This design was run with modified .lib files in place of the original ASAP7 PDK's. Gate delays, capacitances and power were changed (see the excerpt below), so these are not the results of the original ASAP7. The PDK's .lef, .gds and wire RC files are unchanged.

==> src/rtl/uart_pkg.sv <==
// Shared UART definitions for the transmitter and the matching 16x receiver.
package uart_pkg;

  localparam int UART_DATA_BITS  = 8;
  localparam int UART_OVERSAMPLE = 16;

  typedef enum logic [1:0] {
    IDLE,
    START,
    DATA,
    STOP
  } tx_state_t;

  // Clocks per oversample tick, truncated; clamped to 1 so tiny clocks still tick.
  function automatic int calc_baud_div(input longint clk, input longint baud,
                                       input longint ovs = UART_OVERSAMPLE);
    longint d;
    d = clk / (baud * ovs);
    return (d < 1) ? 1 : int'(d);
  endfunction

endpackage

==> src/rtl/uart_baud_tick_gen.sv <==
// Oversample tick generator: one-cycle tick every DIV clocks, restartable via clr.
module uart_baud_tick_gen #(
  parameter int DIV = 651
) (
  input  logic clk,
  input  logic rst,
  input  logic clr,
  output logic tick
);

  localparam int CW = (DIV > 1) ? $clog2(DIV) : 1;

  logic [CW-1:0] cnt_q, cnt_d;

  always_comb begin
    tick  = (cnt_q == CW'(DIV - 1));
    cnt_d = (clr || tick) ? '0 : cnt_q + CW'(1);
  end

  always_ff @(posedge clk) begin
    if (rst) begin
      cnt_q <= '0;
    end else begin
      cnt_q <= cnt_d;
    end
  end

endmodule

==> src/rtl/uart_tx.sv <==
// 8N1 UART transmitter with a small byte FIFO; frames go out back-to-back while data is queued.
module uart_tx
  import uart_pkg::*;
#(
  parameter int CLK_FREQ   = 100000000,
  parameter int BAUD_RATE  = 9600,
  parameter int OVERSAMPLE = UART_OVERSAMPLE,
  parameter int FIFO_DEPTH = 4
) (
  input  logic                         I_sys_clk,
  input  logic                         I_rst,
  input  logic [7:0]                   I_tx_data,
  input  logic                         I_tx_valid,
  output logic                         o_tx_ready,
  output logic                         o_tx_serial_data,
  output logic                         o_tx_busy,
  output logic                         o_tx_done,
  output logic [$clog2(FIFO_DEPTH):0]  o_fifo_count
);

  localparam int DIV = calc_baud_div(CLK_FREQ, BAUD_RATE, OVERSAMPLE);
  localparam int AW  = $clog2(FIFO_DEPTH);
  localparam int TW  = $clog2(OVERSAMPLE);
  localparam int BW  = $clog2(UART_DATA_BITS);

  tx_state_t                 state_q, state_d;
  logic [UART_DATA_BITS-1:0] shreg_q, shreg_d;
  logic [TW-1:0]             tcnt_q, tcnt_d;
  logic [BW-1:0]             bcnt_q, bcnt_d;
  logic                      line_q, line_d;
  logic                      busy_q, busy_d;
  logic                      done_q, done_d;

  logic [7:0]                mem_q [FIFO_DEPTH];
  logic [AW-1:0]             wr_ptr_q, wr_ptr_d, rd_ptr_q, rd_ptr_d;
  logic [AW:0]               count_q, count_d;

  logic wr_en, pop, fifo_empty, baud_clr, baud_tick, bit_end;

  uart_baud_tick_gen #(
    .DIV (DIV)
  ) u_tick (
    .clk  (I_sys_clk),
    .rst  (I_rst),
    .clr  (baud_clr),
    .tick (baud_tick)
  );

  assign o_tx_ready       = (count_q != (AW + 1)'(FIFO_DEPTH));
  assign o_tx_serial_data = line_q;
  assign o_tx_busy        = busy_q;
  assign o_tx_done        = done_q;
  assign o_fifo_count     = count_q;

  assign wr_en      = I_tx_valid && o_tx_ready;
  assign fifo_empty = (count_q == '0);
  assign bit_end    = baud_tick && (tcnt_q == TW'(OVERSAMPLE - 1));

  always_comb begin
    state_d  = state_q;
    shreg_d  = shreg_q;
    tcnt_d   = tcnt_q;
    bcnt_d   = bcnt_q;
    done_d   = 1'b0;
    pop      = 1'b0;
    baud_clr = 1'b0;

    if (state_q != IDLE && baud_tick) begin
      tcnt_d = bit_end ? '0 : tcnt_q + TW'(1);
    end

    case (state_q)
      IDLE: begin
        if (!fifo_empty) begin
          pop      = 1'b1;
          shreg_d  = mem_q[rd_ptr_q];
          tcnt_d   = '0;
          baud_clr = 1'b1;
          state_d  = START;
        end
      end
      START: begin
        if (bit_end) begin
          bcnt_d  = '0;
          state_d = DATA;
        end
      end
      DATA: begin
        if (bit_end) begin
          shreg_d = shreg_q >> 1;
          if (bcnt_q == BW'(UART_DATA_BITS - 1)) begin
            state_d = STOP;
          end else begin
            bcnt_d = bcnt_q + BW'(1);
          end
        end
      end
      STOP: begin
        if (bit_end) begin
          done_d = 1'b1;
          // Chain straight into the next start bit so queued frames have no gap.
          if (!fifo_empty) begin
            pop      = 1'b1;
            shreg_d  = mem_q[rd_ptr_q];
            tcnt_d   = '0;
            baud_clr = 1'b1;
            state_d  = START;
          end else begin
            state_d = IDLE;
          end
        end
      end
      default: state_d = IDLE;
    endcase
  end

  always_comb begin
    case (state_q)
      START:   line_d = 1'b0;
      DATA:    line_d = shreg_q[0];
      default: line_d = 1'b1;
    endcase
    busy_d   = (state_q != IDLE) || !fifo_empty;
    wr_ptr_d = wr_ptr_q + AW'(wr_en);
    rd_ptr_d = rd_ptr_q + AW'(pop);
    count_d  = count_q + (AW + 1)'(wr_en) - (AW + 1)'(pop);
  end

  always_ff @(posedge I_sys_clk) begin
    if (wr_en) begin
      mem_q[wr_ptr_q] <= I_tx_data;
    end
  end

  always_ff @(posedge I_sys_clk) begin
    if (I_rst) begin
      state_q  <= IDLE;
      shreg_q  <= '0;
      tcnt_q   <= '0;
      bcnt_q   <= '0;
      line_q   <= 1'b1;
      busy_q   <= 1'b0;
      done_q   <= 1'b0;
      wr_ptr_q <= '0;
      rd_ptr_q <= '0;
      count_q  <= '0;
    end else begin
      state_q  <= state_d;
      shreg_q  <= shreg_d;
      tcnt_q   <= tcnt_d;
      bcnt_q   <= bcnt_d;
      line_q   <= line_d;
      busy_q   <= busy_d;
      done_q   <= done_d;
      wr_ptr_q <= wr_ptr_d;
      rd_ptr_q <= rd_ptr_d;
      count_q  <= count_d;
    end
  end

endmodule

==> config.mk <==
export PLATFORM = asap7
export DESIGN_NAME = uart_tx
export DESIGN_NICKNAME = d
export VERILOG_FILES = /design/src/rtl/uart_pkg.sv /design/src/rtl/uart_baud_tick_gen.sv /design/src/rtl/uart_tx.sv
export SDC_FILE = /design/constraint.sdc
export NUM_CORES = 1
export LEC_CHECK = 0
export ABC_AREA = 1
export BC_NLDM_LIB_FILES = /design/modified/asap7sc7p5t_AO_RVT_FF_nldm_211120.lib /design/modified/asap7sc7p5t_INVBUF_RVT_FF_nldm_220122.lib /design/modified/asap7sc7p5t_OA_RVT_FF_nldm_211120.lib /design/modified/asap7sc7p5t_SIMPLE_RVT_FF_nldm_211120.lib /design/modified/asap7sc7p5t_SEQ_RVT_FF_nldm_220123.lib
export CORE_ASPECT_RATIO = 0.9
export CORE_MARGIN = 2.5
export CORE_UTILIZATION = 30
export CORNER = BC
export CTS_BUF_LIST = BUFx8_ASAP7_75t_R
export CTS_CLUSTER_SIZE = 10
export DETAILED_ROUTE_END_ITERATION = 10
export DONT_BUFFER_PORTS = 1
export GPL_ROUTABILITY_DRIVEN = 0
export PLACE_DENSITY = 0.51
export SLEW_MARGIN = 20
export SYNTH_ARGS = -nofsm -noshare
export SYNTH_HDL_FRONTEND = slang
export SYNTH_SLANG_ARGS = --single-unit
==> constraint.sdc <==
# times in ps, capacitances in fF
create_clock -name I_sys_clk -period 680 [get_ports I_sys_clk]
set_clock_uncertainty 20 [all_clocks]
set_input_delay 0 -clock I_sys_clk [delete_from_list [all_inputs] [get_ports I_sys_clk]]
set_output_delay 0 -clock I_sys_clk [all_outputs]
set_load 2 [all_outputs]
==> asap7_excerpts/config.mk <==
# Some lines of asap7/config.mk
# A value set with ?= is a default, which the design's own settings replace.
export DONT_USE_CELLS          = *x1p*_ASAP7* *xp*_ASAP7*
export DONT_USE_CELLS          += SDF* ICG*
export PLACE_DENSITY ?= 0.60
export MIN_ROUTING_LAYER       ?= M2
export MIN_CLK_ROUTING_LAYER   ?= M4
export MAX_ROUTING_LAYER       ?= M7
==> asap7_excerpts/tech.lef <==
# Some lines of asap7/lef/asap7_tech_1x_201209.lef
LAYER M2
  TYPE ROUTING ;
  DIRECTION HORIZONTAL ;
  WIDTH 0.018 ;
  PITCH 0.045 0.036 ;
END M2
LAYER M3
  TYPE ROUTING ;
  DIRECTION VERTICAL ;
  PITCH 0.036 ;
  WIDTH 0.018 ;
END M3
LAYER M4
  TYPE ROUTING ;
  DIRECTION HORIZONTAL ;
  PITCH 0.048 ;
  WIDTH 0.024 ;
END M4
LAYER M5
  TYPE ROUTING ;
  DIRECTION VERTICAL ;
  PITCH 0.048 ;
  WIDTH 0.024 ;
END M5
LAYER M6
  TYPE ROUTING ;
  DIRECTION HORIZONTAL ;
  PITCH 0.064 ;
  WIDTH 0.032 ;
END M6
LAYER M7
  TYPE ROUTING ;
  DIRECTION VERTICAL ;
  PITCH 0.064 ;
  WIDTH 0.032 ;
  TYPE ROUTING ;
  DIRECTION VERTICAL ;
END M7
# Some lines of asap7/lef/asap7sc7p5t_28_R_1x_220121a.lef
SITE asap7sc7p5t
  CLASS CORE ;
  SIZE 0.054 BY 0.270 ;
END asap7sc7p5t
==> asap7_excerpts/setRC.tcl <==
# Some lines of asap7/setRC.tcl
# kohm/um and fF/um, for estimates until the routed wires are extracted.
set_layer_rc -layer M2 -resistance 4.62311E-02 -capacitance 1.84542E-01
set_layer_rc -layer M3 -resistance 3.63251E-02 -capacitance 1.53955E-01
set_layer_rc -layer M4 -resistance 2.03083E-02 -capacitance 1.89434E-01
set_layer_rc -layer M5 -resistance 1.93005E-02 -capacitance 1.71593E-01
set_layer_rc -layer M6 -resistance 1.18619E-02 -capacitance 1.76146E-01
set_layer_rc -layer M7 -resistance 1.25311E-02 -capacitance 1.47030E-01
set_wire_rc -signal -resistance 3.23151E-02 -capacitance 1.73323E-01
set_wire_rc -clock -resistance 5.13971E-02 -capacitance 1.44549E-01
==> asap7_excerpts/modified/cells.lib <==
/* modified .lib (not the original values) */
/* Excerpt of the modified library that the flow read. Cells: for some kinds of gate, the type with
   the most instances after synthesis of the first run. Some cells of the worst setup path after
   layout of the first run are included. Delay tables are given for some arcs of that path, cut to
   the rows and columns near its slews and loads. Where several tables fit an arc's edges, the
   slowest sets its delay; tables that set no delay on this path are left out. Further tables are
   examples, with their first few index points only. Units and nominal conditions, the same in each
   file, are given once. Everything else is left out. */
/* /design/modified/asap7sc7p5t_AO_RVT_FF_nldm_211120.lib (modified) */
library (asap7sc7p5t_AO_RVT_FF_nldm_211120) {
  delay_model : table_lookup;
  capacitive_load_unit (1,ff);
  leakage_power_unit : "1pW";
  time_unit : "1ps";
  voltage_unit : "1V";
  nom_voltage : 0.77;
  lu_table_template (delay_template_7x7_x1) {
    variable_1 : input_net_transition;
    variable_2 : total_output_net_capacitance;
  }
  power_lut_template (power_template_7x7_x1) {
    variable_1 : input_transition_time;
    variable_2 : total_output_net_capacitance;
  }
  cell (AO21x1_ASAP7_75t_R) {
    area : 0.08748;
    leakage_power () {
      value : 42.6479;
    }
    pin (Y) {
      direction : output;
      function : "(A1 * A2) + (B)";
      max_capacitance : 46.08;
      internal_power () {
        related_pin : "B";
        when : "(!A1 * !A2)";
        rise_power (power_template_7x7_x1) {
          index_1 ("5, 10, 20");
          index_2 ("0.72, 1.44, 2.88");
          values ( \
            "0.0934222, 0.0978173, 0.101629", \
            "0.0889365, 0.092553, 0.096498", \
            "0.08631, 0.0895883, 0.0937545" \
          );
        }
      }
    }
    pin (A1) {
      direction : input;
      capacitance : 0.440206;
    }
    pin (A2) {
      direction : input;
      capacitance : 0.450263;
    }
    pin (B) {
      direction : input;
      capacitance : 0.450469;
    }
  }
  cell (AOI21x1_ASAP7_75t_R) {
    area : 0.11664;
    pin (Y) {
      direction : output;
      function : "(!A1 * !B) + (!A2 * !B)";
      max_capacitance : 23.04;
      timing () {
        related_pin : "B";
        timing_sense : negative_unate;
        timing_type : combinational;
        when : "(A1 * !A2)";
        cell_rise (delay_template_7x7_x1) {
          index_1 ("10, 20, 40");
          index_2 ("2.88, 5.76, 11.52, 23.04");
          values ( \
            "14.5519, 21.8544, 36.329, 65.2248", \
            "17.703, 25.0384, 39.426, 68.3044", \
            "22.8653, 31.3522, 45.8729, 74.7074" \
          );
        }
      }
    }
    pin (A1) {
      direction : input;
      capacitance : 0.880251;
    }
    pin (A2) {
      direction : input;
      capacitance : 0.773737;
    }
    pin (B) {
      direction : input;
      capacitance : 0.88155;
    }
  }
}
/* /design/modified/asap7sc7p5t_INVBUF_RVT_FF_nldm_220122.lib (modified) */
library (asap7sc7p5t_INVBUF_RVT_FF_nldm_211120) {
  lu_table_template (delay_template_7x7_x1) {
    variable_1 : input_net_transition;
    variable_2 : total_output_net_capacitance;
  }
  cell (BUFx2_ASAP7_75t_R) {
    area : 0.0729;
    leakage_power () {
      value : 31.3123;
    }
    pin (Y) {
      direction : output;
      function : "A";
      max_capacitance : 92.16;
      timing () {
        related_pin : "A";
        timing_sense : positive_unate;
        timing_type : combinational;
        cell_rise (delay_template_7x7_x1) {
          index_1 ("5, 10");
          index_2 ("1.44, 2.88");
          values ( \
            "16.8112, 19.841", \
            "18.8313, 21.8533" \
          );
        }
      }
    }
    pin (A) {
      direction : input;
      capacitance : 0.559731;
    }
  }
  cell (INVx1_ASAP7_75t_R) {
    area : 0.04374;
    leakage_power () {
      value : 11.4157;
    }
    pin (Y) {
      direction : output;
      function : "!A";
      max_capacitance : 46.08;
      timing () {
        related_pin : "A";
        timing_sense : negative_unate;
        timing_type : combinational;
        cell_rise (delay_template_7x7_x1) {
          index_1 ("20, 40, 80");
          index_2 ("2.88, 5.76, 11.52");
          values ( \
            "18.3247, 26.9928, 44.1313", \
            "24.4424, 34.8938, 52.304", \
            "32.9015, 46.9718, 68.0506" \
          );
        }
      }
    }
    pin (A) {
      direction : input;
      capacitance : 0.711065;
    }
  }
}
/* /design/modified/asap7sc7p5t_OA_RVT_FF_nldm_211120.lib (modified) */
library (asap7sc7p5t_OA_RVT_FF_nldm_211120) {
  lu_table_template (delay_template_7x7_x1) {
    variable_1 : input_net_transition;
    variable_2 : total_output_net_capacitance;
  }
  cell (OA21x2_ASAP7_75t_R) {
    area : 0.10206;
    leakage_power () {
      value : 52.0929;
    }
    pin (Y) {
      direction : output;
      function : "(A1 * B) + (A2 * B)";
      max_capacitance : 92.16;
      timing () {
        related_pin : "A1";
        timing_sense : positive_unate;
        timing_type : combinational;
        cell_rise (delay_template_7x7_x1) {
          index_1 ("5, 10");
          index_2 ("1.44, 2.88, 5.76");
          values ( \
            "14.3599, 16.6833, 20.6631", \
            "15.7017, 18.0256, 22.0023" \
          );
        }
      }
    }
    pin (A1) {
      direction : input;
      capacitance : 0.463768;
    }
    pin (A2) {
      direction : input;
      capacitance : 0.486368;
    }
    pin (B) {
      direction : input;
      capacitance : 0.477241;
    }
  }
}
/* /design/modified/asap7sc7p5t_SIMPLE_RVT_FF_nldm_211120.lib (modified) */
library (asap7sc7p5t_SIMPLE_RVT_FF_nldm_250407) {
  lu_table_template (delay_template_7x7) {
    variable_1 : input_net_transition;
    variable_2 : total_output_net_capacitance;
  }
  power_lut_template (power_template_7x7) {
    variable_1 : input_transition_time;
    variable_2 : total_output_net_capacitance;
  }
  cell (AND2x2_ASAP7_75t_R) {
    area : 0.08748;
    cell_leakage_power : 49.3503;
    leakage_power () {
      value : 49.3503;
    }
    pin (Y) {
      direction : output;
      function : "(A * B)";
      max_capacitance : 92.16;
      timing () {
        related_pin : "A";
        timing_sense : positive_unate;
        timing_type : combinational;
        cell_rise (delay_template_7x7) {
          index_1 ("5, 10");
          index_2 ("1.44, 2.88");
          values ( \
            "17.7384, 20.7757", \
            "18.9223, 21.9568" \
          );
        }
      }
    }
    pin (A) {
      direction : input;
      capacitance : 0.429801;
    }
    pin (B) {
      direction : input;
      capacitance : 0.438528;
    }
  }
  cell (FAx1_ASAP7_75t_R) {
    area : 0.20412;
    cell_leakage_power : 58.172;
    leakage_power () {
      value : 58.172;
    }
    pin (CON) {
      direction : output;
      function : "(!A * !B) + (!A * !CI) + (!B * !CI)";
      max_capacitance : 46.08;
      timing () {
        related_pin : "CI";
        timing_sense : negative_unate;
        timing_type : combinational;
        when : "(!A * B)";
        cell_rise (delay_template_7x7) {
          index_1 ("10, 20, 40");
          index_2 ("0.72, 1.44");
          values ( \
            "16.3902, 20.6883", \
            "19.7801, 24.0589", \
            "25.3414, 30.5444" \
          );
        }
      }
    }
    pin (SN) {
      direction : output;
      function : "(A * B * !CI) + (A * !B * CI) + (!A * B * CI) + (!A * !B * !CI)";
      max_capacitance : 46.08;
    }
    pin (A) {
      direction : input;
      capacitance : 1.59376;
    }
    pin (B) {
      direction : input;
      capacitance : 1.74874;
    }
    pin (CI) {
      direction : input;
      capacitance : 1.28801;
    }
  }
  cell (NAND2x1_ASAP7_75t_R) {
    area : 0.08748;
    cell_leakage_power : 50.3857;
    leakage_power () {
      value : 50.3857;
    }
    pin (Y) {
      direction : output;
      function : "(!A) + (!B)";
      max_capacitance : 46.08;
      timing () {
        related_pin : "A";
        timing_sense : negative_unate;
        timing_type : combinational;
        cell_rise (delay_template_7x7) {
          index_1 ("5, 10, 20");
          index_2 ("0.72, 1.44, 2.88");
          values ( \
            "10.0039, 12.5868, 17.6076", \
            "12.1182, 14.7166, 19.7716", \
            "15.8596, 18.9513, 24.2056" \
          );
        }
      }
    }
    pin (A) {
      direction : input;
      capacitance : 0.960292;
    }
    pin (B) {
      direction : input;
      capacitance : 0.961689;
    }
  }
  cell (NOR2x1_ASAP7_75t_R) {
    area : 0.08748;
    cell_leakage_power : 25.2301;
    leakage_power () {
      value : 25.2301;
    }
    pin (Y) {
      direction : output;
      function : "(!A * !B)";
      max_capacitance : 46.08;
      timing () {
        related_pin : "A";
        timing_sense : negative_unate;
        timing_type : combinational;
        cell_rise (delay_template_7x7) {
          index_1 ("20, 40");
          index_2 ("1.44, 2.88");
          values ( \
            "12.6392, 17.0222", \
            "15.4496, 20.6934" \
          );
        }
      }
      timing () {
        related_pin : "B";
        timing_sense : negative_unate;
        timing_type : combinational;
        cell_fall (delay_template_7x7) {
          index_1 ("10, 20, 40, 80");
          index_2 ("0.72, 1.44, 2.88, 5.76");
          values ( \
            "7.44843, 9.52594, 13.2082, 20.3489", \
            "9.2508, 11.9978, 16.3908, 23.6369", \
            "11.672, 15.2427, 21.0078, 29.9818", \
            "14.875, 19.5729, 27.1515, 39.0406" \
          );
        }
      }
      internal_power () {
        related_pin : "B";
        rise_power (power_template_7x7) {
          index_1 ("5, 10");
          index_2 ("0.72, 1.44");
          values ( \
            "0.285561, 0.29216", \
            "0.278223, 0.283696" \
          );
        }
      }
    }
    pin (A) {
      direction : input;
      capacitance : 0.860658;
    }
    pin (B) {
      direction : input;
      capacitance : 0.87231;
    }
  }
  cell (OR3x2_ASAP7_75t_R) {
    area : 0.10206;
    cell_leakage_power : 60.2659;
    leakage_power () {
      value : 60.2659;
    }
    pin (Y) {
      direction : output;
      function : "(A) + (B) + (C)";
      max_capacitance : 92.16;
      timing () {
        related_pin : "A";
        timing_sense : positive_unate;
        timing_type : combinational;
        cell_rise (delay_template_7x7) {
          index_1 ("5, 10");
          index_2 ("1.44, 2.88");
          values ( \
            "15.1581, 18.0834", \
            "17.17, 20.0923" \
          );
        }
      }
    }
    pin (A) {
      direction : input;
      capacitance : 0.634934;
    }
    pin (B) {
      direction : input;
      capacitance : 0.59474;
    }
    pin (C) {
      direction : input;
      capacitance : 0.624106;
    }
  }
  cell (XOR2x2_ASAP7_75t_R) {
    area : 0.16038;
    cell_leakage_power : 97.7864;
    leakage_power () {
      value : 97.7864;
    }
    pin (Y) {
      direction : output;
      function : "(A * !B) + (!A * B)";
      max_capacitance : 92.16;
      timing () {
        related_pin : "B";
        timing_sense : non_unate;
        timing_type : combinational;
        cell_rise (delay_template_7x7) {
          index_1 ("20, 40");
          index_2 ("1.44, 2.88");
          values ( \
            "46.4978, 50.8001", \
            "53.761, 58.0442" \
          );
        }
      }
    }
    pin (A) {
      direction : input;
      capacitance : 0.726953;
    }
    pin (B) {
      direction : input;
      capacitance : 0.78967;
    }
  }
}
/* /design/modified/asap7sc7p5t_SEQ_RVT_FF_nldm_220123.lib (modified) */
library (asap7sc7p5t_SEQ_RVT_FF_nldm_220123) {
  lu_table_template (delay_template_7x7) {
    variable_1 : input_net_transition;
    variable_2 : total_output_net_capacitance;
  }
  power_lut_template (passive_power_template_7x1) {
    variable_1 : input_transition_time;
  }
  cell (DFFHQNx1_ASAP7_75t_R) {
    area : 0.2916;
    leakage_power () {
      value : 111.517;
    }
    pin (QN) {
      direction : output;
      function : "IQN";
      max_capacitance : 46.08;
      timing () {
        related_pin : "CLK";
        timing_sense : non_unate;
        timing_type : rising_edge;
        cell_fall (delay_template_7x7) {
          index_1 ("10, 20");
          index_2 ("2.88, 5.76");
          values ( \
            "39.6474, 47.7977", \
            "42.1405, 50.2935" \
          );
        }
      }
    }
    pin (CLK) {
      direction : input;
      capacitance : 0.490689;
      internal_power () {
        when : "(!D * !QN)";
        fall_power (passive_power_template_7x1) {
          index_1 ("5, 10, 20");
          values ( \
            "0.416065, 0.412706, 0.409717" \
          );
        }
      }
    }
    pin (D) {
      direction : input;
      capacitance : 0.584069;
    }
    ff (IQN,IQNN) {
      clocked_on : "CLK";
      next_state : "!D";
    }
  }
}
The following results are with the modified .lib, not the original.
== Use of the excerpt's cells after synthesis of the first run ==
{| class="wikitable"
|+ Cells by type
! cell !! count !! area of all instances (sq um)
|-
| AO21x1 || 71 || 6.211
|-
| DFFHQNx1 || 69 || 20.120
|-
| NOR2x1 || 65 || 5.686
|-
| INVx1 || 33 || 1.443
|-
| OA21x2 || 19 || 1.939
|-
| AOI21x1 || 17 || 1.983
|-
| NAND2x1 || 10 || 0.875
|-
| AND2x2 || 7 || 0.612
|-
| BUFx2 || 4 || 0.292
|-
| XOR2x2 || 3 || 0.481
|-
| FAx1 || 1 || 0.204
|-
| OR3x2 || 1 || 0.102
|-
| types not in the excerpt (22) || 68 || 8.209
|-
| total || 368 || 48.158
|}

== Cell delays on the worst setup path of the routed design of the first run ==
With extracted wires. A load is pins plus wire; the timer also models wire resistance, so a delay can differ from the table's value at that load.

* Path kind: register to register
* Launch clock arrival: 52.8 ps

{| class="wikitable"
|+ Arc by arc
! cell !! timing arc !! edge in and out !! wire delay to the input (ps) !! slew at the input (ps) !! fanout !! output load (fF) !! cell delay (ps)
|-
| DFFHQNx1 || CLK->QN || rise->fall || 0.0 || 15.6 || 6 || 4.92 || 46.7
|-
| INVx1 || A->Y || fall->rise || 0.2 || 33.1 || 4 || 2.94 || 22.5
|-
| NOR2x1 || B->Y || rise->fall || 0.2 || 28.7 || 5 || 3.55 || 20.1
|-
| INVx1 || A->Y || fall->rise || 0.3 || 26.4 || 5 || 4.21 || 24.4
|-
| NOR2x1 || A->Y || rise->fall || 0.2 || 35.3 || 3 || 2.73 || 21.1
|-
| AOI21x1 || B->Y || fall->rise || 0.2 || 24.7 || 10 || 7.44 || 30.3
|-
| NOR2x1 || B->Y || rise->fall || 0.4 || 52.4 || 3 || 2.85 || 22.7
|-
| NOR2x1 || A->Y || fall->rise || 0.2 || 27.5 || 2 || 1.80 || 14.8
|-
| NOR2x1 || B->Y || rise->fall || 0.1 || 21.0 || 1 || 1.34 || 11.7
|-
| FAx1 || CI->CON || fall->rise || 0.1 || 18.3 || 1 || 0.88 || 20.2
|-
| XOR2x2 || B->Y || rise->rise || 0.1 || 32.3 || 1 || 0.93 || 49.4
|-
| NOR2x1 || B->Y || rise->fall || 0.1 || 12.7 || 1 || 0.64 || 7.7
|}

* Arrival: 346.4 ps
* Required time: 710.9 ps
* Slack: 364.5 ps

The following results are with the modified .lib, not the original.
==> impl_metrics.tcl, run 1 <==
set metrics [dict create \
    outcome "finished, final reports clean" \
    slew_viol_final 0 \
    crit_buf_inv 2 \
    crit_path_frequent_cell "NOR2x1" \
    post_synth_design_cell_area_um2 48.16 \
    design.final.nets 454 \
    cts_tree "done" \
    timing.max_slew.rel_slack_pct 73.49 \
    first_pass_iters 4 \
    crit_required_ps 711 \
    cellLeakagePower_nw 18.28 \
    num_io_pins 18 \
    clkSlewWorstSetupHoldPaths_ps 16 \
    post_route_cells_drive_above_1_share_pct 33.33 \
    synthDistinctLibCells 34 \
    critPathTopFamily "simple AND/OR/NAND/NOR gates" \
    setup-violations-final 0 \
    floorplan.die.width_um 18.36 \
    seq_total_area_yosys_pct 41.78 \
    rsz0062_at_grt "no" \
    worstSkewPairLatency_ps 56 \
    synth.net_count 380 \
    finalSetupTns_ps 0 \
    cts_repair_resize_count 0 \
    synthesis.instances 368 \
    dp_hpwl_um 600.6 \
    row_count 43 \
    cts_made_buffers 9 \
    ctsHtreeMaxLevel 3 \
    first_global_vias 3058 \
    die_area_um2 312.4 \
    post_cts_hold_buffer_count 71 \
    ant_nets 0 \
    critical_path.startpoint_type "register" \
    cts.root.buffer_cell "BUFx8" \
    drt_iter0_drc 87 \
    placed_cells_incl_taps 446 \
    timing_worst_setup_path_type "reg2reg" \
    remaining_drc_errors 0 \
    viasPerCell 5.934 \
    route.m3.wl_um 399 \
    detail_route.wl_per_cell_um 1.664 \
    m2_wirelength_um 411 \
    area_growth_syn_to_layout_pct 19.07 \
    insertedDiodeCount 0 \
    total_routed_wirelength_um 887 \
    top_cells_by_area_in_the_synthesized_netlist "DFFHQNx1 (42%), AO21x1 (13%), NOR2x1 (12%)" \
    drv.max_cap_violation_count 0 \
    timing_worst_slew_pin_value_ps 84.83 \
    worstPathMaxFanout 10 \
    hold_path.class "in2reg" \
    grt.total_usage_pct 3.594 \
    postCtsSetupRepairBufs 0 \
    core_um2 154.2 \
    worst_vdd_ir_mv 1.927 \
    crit_path_top_delay_cell "XOR2x2" \
    port_buffers 0 \
    cts_max_path_buffers 2 \
    worst-endpoint-arrival_ps 346 \
    asyncSetResetFlopFracSynth_pct 0 \
    power.density_cell_area_nw_per_um2 9218 \
    yosys_warnings 1 \
    period_share_pct 46.40 \
    layout_min_cycle_time_ps 315.5 \
    ys_dominant_reg_cell "DFFHQNx1" \
    synth_top_cells_by_count "AO21x1 (71), DFFHQNx1 (69), NOR2x1 (65)" \
    postSynthRegisterBits 69 \
    floorplan.die.height_um 17.02 \
    worstPathCellList "INVx1 > NOR2x1 > INVx1 > NOR2x1 > AOI21x1 > NOR2x1 > NOR2x1 > NOR2x1 > FAx1 > XOR2x2 > NOR2x1" \
    synth_largest_area_cell "DFFHQNx1" \
    grt_max_degree 20 \
    fmax_mhz 3169 \
    fill_cells 722 \
    fin_cells 533 \
    yosys.cell_count.top_type "AO21x1" \
    m4_wirelength_um 54 \
    dr_total_vias 3163 \
    clock_tree_sinks 69 \
    grt_overflow 0 \
    max_incr_delay_on_cp_ps 49 \
    timing.critical_path.to_type "register" \
    synth.top_cell.area_share_pct 41.78 \
    first_pass_grt_wire_length_mm 1.462 \
    initial_core_util_pct 31.23 \
    syn_area_per_cell_um2 0.1309 \
    finalHoldViolCount 0 \
]
[sequential cells by signal, summed over array words and instances (netlist names)]
name	flops
o_tx_done	1
bcnt_q	3
o_tx_busy	1
rd_ptr_q	2
tcnt_q	4
shreg_q	8
u_tick.cnt_q	10
o_tx_serial_data	1
mem_q	32
o_fifo_count	3
wr_ptr_q	2
state_q	2
[per-layer routing]
metal  track usage, %  share of wire, %
M5              1.005               2.5
M7                  0                 0
M3              6.677                45
M6                  0                 0
M2              8.181                46
M4              1.641               6.1
[stage by stage]
| stage | setup WS (ps) | area (µm²) | hold WS (ps) | total power, W | utilization (%) |
|---|---|---|---|---|---|
| floorplan | 379.1 | 48.16 | -15.97 | 0.0003864 | - |
| CTS | 363.4 | 57.34 | 5.488 | 0.0005318 | 37.18 |
| detailed placement | 362.6 | 49.73 | -20.74 | 0.0004121 | 32.25 |
| global placement | 367.4 | 49.73 | -20.55 | 0.0004110 | 32.25 |
| global route | 351.0 | 57.34 | 8.624 | 0.0005553 | 37.18 |
| finish | 364.5 | 57.34 | 5.943 | 0.0005286 | 37.18 |
[cell families after synthesis]
logic type,Yosys count,share of synthesized area (%)
simple gates,112,22.83
flops,69,41.78
fa+ha+maj,2,0.6963
compound gates,136,27.76
buf+inv,45,5.601
xor+xnor,4,1.332
[where the power goes]
part           internal (W)  total (W)  switching [W]
Clock             0.0000333   0.000100      0.0000667
Sequential         0.000144   0.000185      0.0000406
Combinational      0.000114   0.000244       0.000130
Total              0.000292   0.000529       0.000237
[final cells by class]
cell class / count / area, µm² / share of cell area (%)
clock buffers: 9 / 1.575 / 2.746
clock inverters: 7 / 0.8602 / 1.500
inverters: 37 / 1.764 / 3.077
multi-input cells: 254 / 25.34 / 44.19
flip-flops and latches: 69 / 20.12 / 35.09
well taps: 86 / 2.508 / 4.373
repair buffers: 71 / 5.176 / 9.026
[worst min-delay path, stage by stage]
cell and delay [ps]:
BUFx2 13, BUFx2 16, BUFx2 19, INVx1 25, OAI21x1 9, NOR2x1 7
[final timing paths]
kind                   start              end  slack, ps  cells past startpoint
setup / recovery  state_q[1]  o_fifo_count[2]        364                     11
hold / removal         I_rst  o_fifo_count[0]          6                      6
setup reg to reg  state_q[1]  o_fifo_count[2]        364                     11
hold reg to reg    tcnt_q[0]        tcnt_q[0]         16                      1
[placed cells by master, fill, tap and decap left out, types with 3 or more instances in the layout]
master / count
AOI21x1: 17
NAND3x1: 5
BUFx8: 9
BUFx2: 71
OAI21x1: 6
OA21x2: 19
INVx3: 3
AND2x2: 7
DFFHQNx1: 69
NOR3x1: 5
AO21x2: 20
AND4x1: 5
XOR2x2: 3
AO21x1: 71
AND3x1: 6
INVx1: 33
NOR2x1: 65
NAND2x1: 10
INVx4: 4
(Power assumes the default switching activity.)
==> run 2: changes to the inputs <==
--- a/config.mk
+++ b/config.mk
@@ -5,7 +5,7 @@
 export SDC_FILE = /design/constraint.sdc
 export NUM_CORES = 1
 export LEC_CHECK = 0
-export ABC_AREA = 1
+export ABC_AREA = 0
 export BC_NLDM_LIB_FILES = /design/modified/asap7sc7p5t_AO_RVT_FF_nldm_211120.lib /design/modified/asap7sc7p5t_INVBUF_RVT_FF_nldm_220122.lib /design/modified/asap7sc7p5t_OA_RVT_FF_nldm_211120.lib /design/modified/asap7sc7p5t_SIMPLE_RVT_FF_nldm_211120.lib /design/modified/asap7sc7p5t_SEQ_RVT_FF_nldm_220123.lib
 export CORE_ASPECT_RATIO = 0.9
 export CORE_MARGIN = 2.5
@@ -16,7 +16,7 @@
 export DETAILED_ROUTE_END_ITERATION = 10
 export DONT_BUFFER_PORTS = 1
 export GPL_ROUTABILITY_DRIVEN = 0
-export PLACE_DENSITY = 0.51
+export PLACE_DENSITY = 0.53
 export SLEW_MARGIN = 20
 export SYNTH_ARGS = -nofsm -noshare
 export SYNTH_HDL_FRONTEND = slang
==> constraint.sdc (replaced) <==
# times in ps, capacitances in fF
create_clock -name I_sys_clk -period 250 [get_ports I_sys_clk]
set_clock_uncertainty 20 [all_clocks]
set_input_delay 0 -clock I_sys_clk [delete_from_list [all_inputs] [get_ports I_sys_clk]]
set_output_delay 0 -clock I_sys_clk [all_outputs]
set_load 2 [all_outputs]
The following results are with the modified .lib, not the original.
==> impl_metrics.tcl, run 2 <==
set metrics [dict create \
    outcome "complete, but fails checks" \
    failing_checks "setup timing" \
    total_routed_wirelength_mm 1.028 \
    top_cells_by_area_in_the_synthesized_netlist "DFFHQNx1 (40%), AO21x1 (7.2%), NAND2x1 (5.3%)" \
    worst-endpoint-arrival_ps 369 \
    yosys_warnings 1 \
    port_buffers 0 \
    layout_commonest_cell "DFFHQNx1" \
    fmax_mhz 2927 \
    finish.instance_area_um2 61.66 \
    first_global_vias 3381 \
    dpl_cell_area_um2 54.24 \
    core_um2 161.0 \
    finalSetupTns_ps -120.5 \
    area_growth_syn_to_layout_pct 23.37 \
    final_cell_mix "DFFHQNx1 (69), BUFx2 (56), BUFx3 (45)" \
    remaining_drc_errors 0 \
    synth_largest_area_cell "DFFHQNx1" \
    synthDistinctLibCells 31 \
    setup_slack_ps -91.69 \
    grt.total_usage_pct 3.954 \
    synth.net_count 402 \
    postSynthRegisterBits 69 \
    switching_power_w 0.0006015 \
    seq_total_area_yosys_pct 40.26 \
    layout_top_registers "mem_q x32, u_tick.cnt_q x10, shreg_q x8" \
    slew_viol_final 0 \
    drv.max_cap_violation_count 0 \
    timing_worst_setup_path_type "reg2reg" \
    first_pass_grt_wire_length_mm 1.647 \
    power.internal_w 0.0007781 \
    first_pass_iters 4 \
    drt_iter0_drc 51 \
    cts_made_buffers 9 \
    dp_hpwl_um 683.7 \
    hold_path.class "in2reg" \
    synthesis.instances 390 \
    crit_path_top_delay_cell "OR5x1" \
    synth_top_cells_by_count "DFFHQNx1 (69), INVx1 (44), AO21x1 (41)" \
    num_io_pins 18 \
    layout_min_cycle_time_ps 341.7 \
    asyncSetResetFlopFracSynth_pct 0 \
    worstPathCellList "OR4x1 > OR5x1 > OR5x1 > AND3x1 > OA21x2 > FAx1 > XNOR2x2 > XNOR2x2 > AND2x2" \
    holdWs_ps 1.069 \
    grt_overflow 0 \
    rsz0062_at_grt "yes" \
    row_count 44 \
    finalHoldViolCount 0 \
    setup-violations-final 4 \
    cellLeakagePower_nw 21.45 \
    period_share_pct 136.7 \
    final_util_pct 38.29 \
    yosys.cell_count.top_type "DFFHQNx1" \
    dr_total_vias 3574 \
    floorplan.die.height_um 17.25 \
    largest-register "mem_q" \
    power.combinational.fraction_pct 47.0 \
    cts_tree "done" \
    synth.top_cell.area_share_pct 40.26 \
    grt_max_degree 25 \
    switching_share_pct 43.60 \
    worst_vdd_ir_mv 3.583 \
    clock_tree_sinks 69 \
    timing.critical_path.to_type "register" \
    power.share.clock_pct 18.2 \
    timing.max_slew.rel_slack_pct 78.66 \
    worstPathMaxFanout 4 \
    insertedDiodeCount 0 \
    worstSkewPairLatency_ps 55 \
    ctsHtreeMaxLevel 3 \
    fin_cells 573 \
    post_route_cells_drive_above_1_share_pct 38.56 \
    floorplan.die.width_um 18.61 \
    detail_route.wl_per_cell_um 1.794 \
    largest_register_ffs 32 \
    power.density_cell_area_nw_per_um2 22370 \
    syn_area_per_cell_um2 0.1282 \
    critical_path.startpoint_type "register" \
    design.final.nets 493 \
    initial_core_util_pct 31.04 \
    ys_dominant_reg_cell "DFFHQNx1" \
    placed_cells_incl_taps 491 \
    cts.root.buffer_cell "BUFx8" \
    post_synth_design_cell_area_um2 49.98 \
    crit_required_ps 277 \
    clkSlewWorstSetupHoldPaths_ps 15 \
    ant_nets 0 \
    die_area_um2 320.8 \
    cts_max_path_buffers 2 \
    max_incr_delay_on_cp_ps 48 \
    timing_worst_slew_pin_value_ps 68.29 \
    timing.reg2reg.setup_slack_ps -92 \
    share_seq_of_total_power_pct 34.8 \
    viasPerCell 6.237 \
]
==> run 2: cell count changes after synthesis, sizes merged, moves of 7 or more <==
cell,delta
OA31,+7
AND4,+7
OR3,+11
NAND2,+18
AO21,-49
OA211,+18
NOR2,-38
INV,+7
BUF,+19
AND3,+20
OR5,+7
==> run 2: critical path: cells and delay by family (launching register included) <==
kind | cells | cell delay (ps)
adders and majority gates | 1 | 16
xor gates and xnor gates | 2 | 79
AOI/OAI and AO/OA | 1 | 16
DFF | 1 | 35
and+or+nand+nor | 5 | 167
==> run 2: kinds of logic after synthesis <==
group / Yosys count / share of synthesized area [%]
buf+inv: 71 / 7.935
flops: 69 / 40.26
fa+ha+maj: 1 / 0.4084
simple gates: 141 / 26.28
xor+xnor: 7 / 2.246
compound gates: 101 / 22.87
==> run 2: timing repair <==
action                                  in CTS  in global routing
gates cloned                                 1                  1
resized for setup                            2                  4
setup buffers                                3                  7
endpoints found under the setup margin       7                 19
hold endpoints to repair                    69                  0
pin swaps                                    6                  6
hold buffers                                56                  0
==> run 2: through the flow <==
step | setup slack (ps) | total power (W)
detailed placement | -95.44 | 0.001114
global route | -100.2 | 0.001452
CTS | -92.47 | 0.001384
finish | -91.69 | 0.001380
floorplan | -128.2 | 0.001009
global placement | -93.11 | 0.001109
==> run 2: cell type report <==
class                      count  area (µm²)
clock buffer                   9       1.575
clock inverter                 6      0.4666
fill                         748       99.36
inverter                      44       1.925
multi-input combinational    251       26.26
sequential                    69       20.12
tap                           88       2.566
timing repair buffer         106       8.748
==> run 2: metal layers <==
layer  wire, µm  up-vias  track usage, %
M1            -     1514               -
M2          441     1891           9.149
M3          476      141           7.241
M4           73       28           1.318
M5           37        0           1.571
M6            0        0               0
M7            0        -               0
==> run 2: worst paths after layout <==
path                                 start               to  depth (start not counted)
worst max-delay path             tcnt_q[2]  o_fifo_count[2]                          9
worst min-delay path            I_tx_valid  o_fifo_count[1]                          7
worst max register to register   tcnt_q[2]  o_fifo_count[2]                          9
worst min register to register   tcnt_q[3]        tcnt_q[3]                          1
==> run 2: power by group through the flow <==
stage	logic, W	clock network (W)	registers (W)
finish	0.000649	0.000251	0.000480
global route	0.000695	0.000268	0.000489
CTS	0.000648	0.000255	0.000481
detailed placement	0.000625	0	0.000489
global placement	0.000620	0	0.000489
floorplan	0.000524	0	0.000485
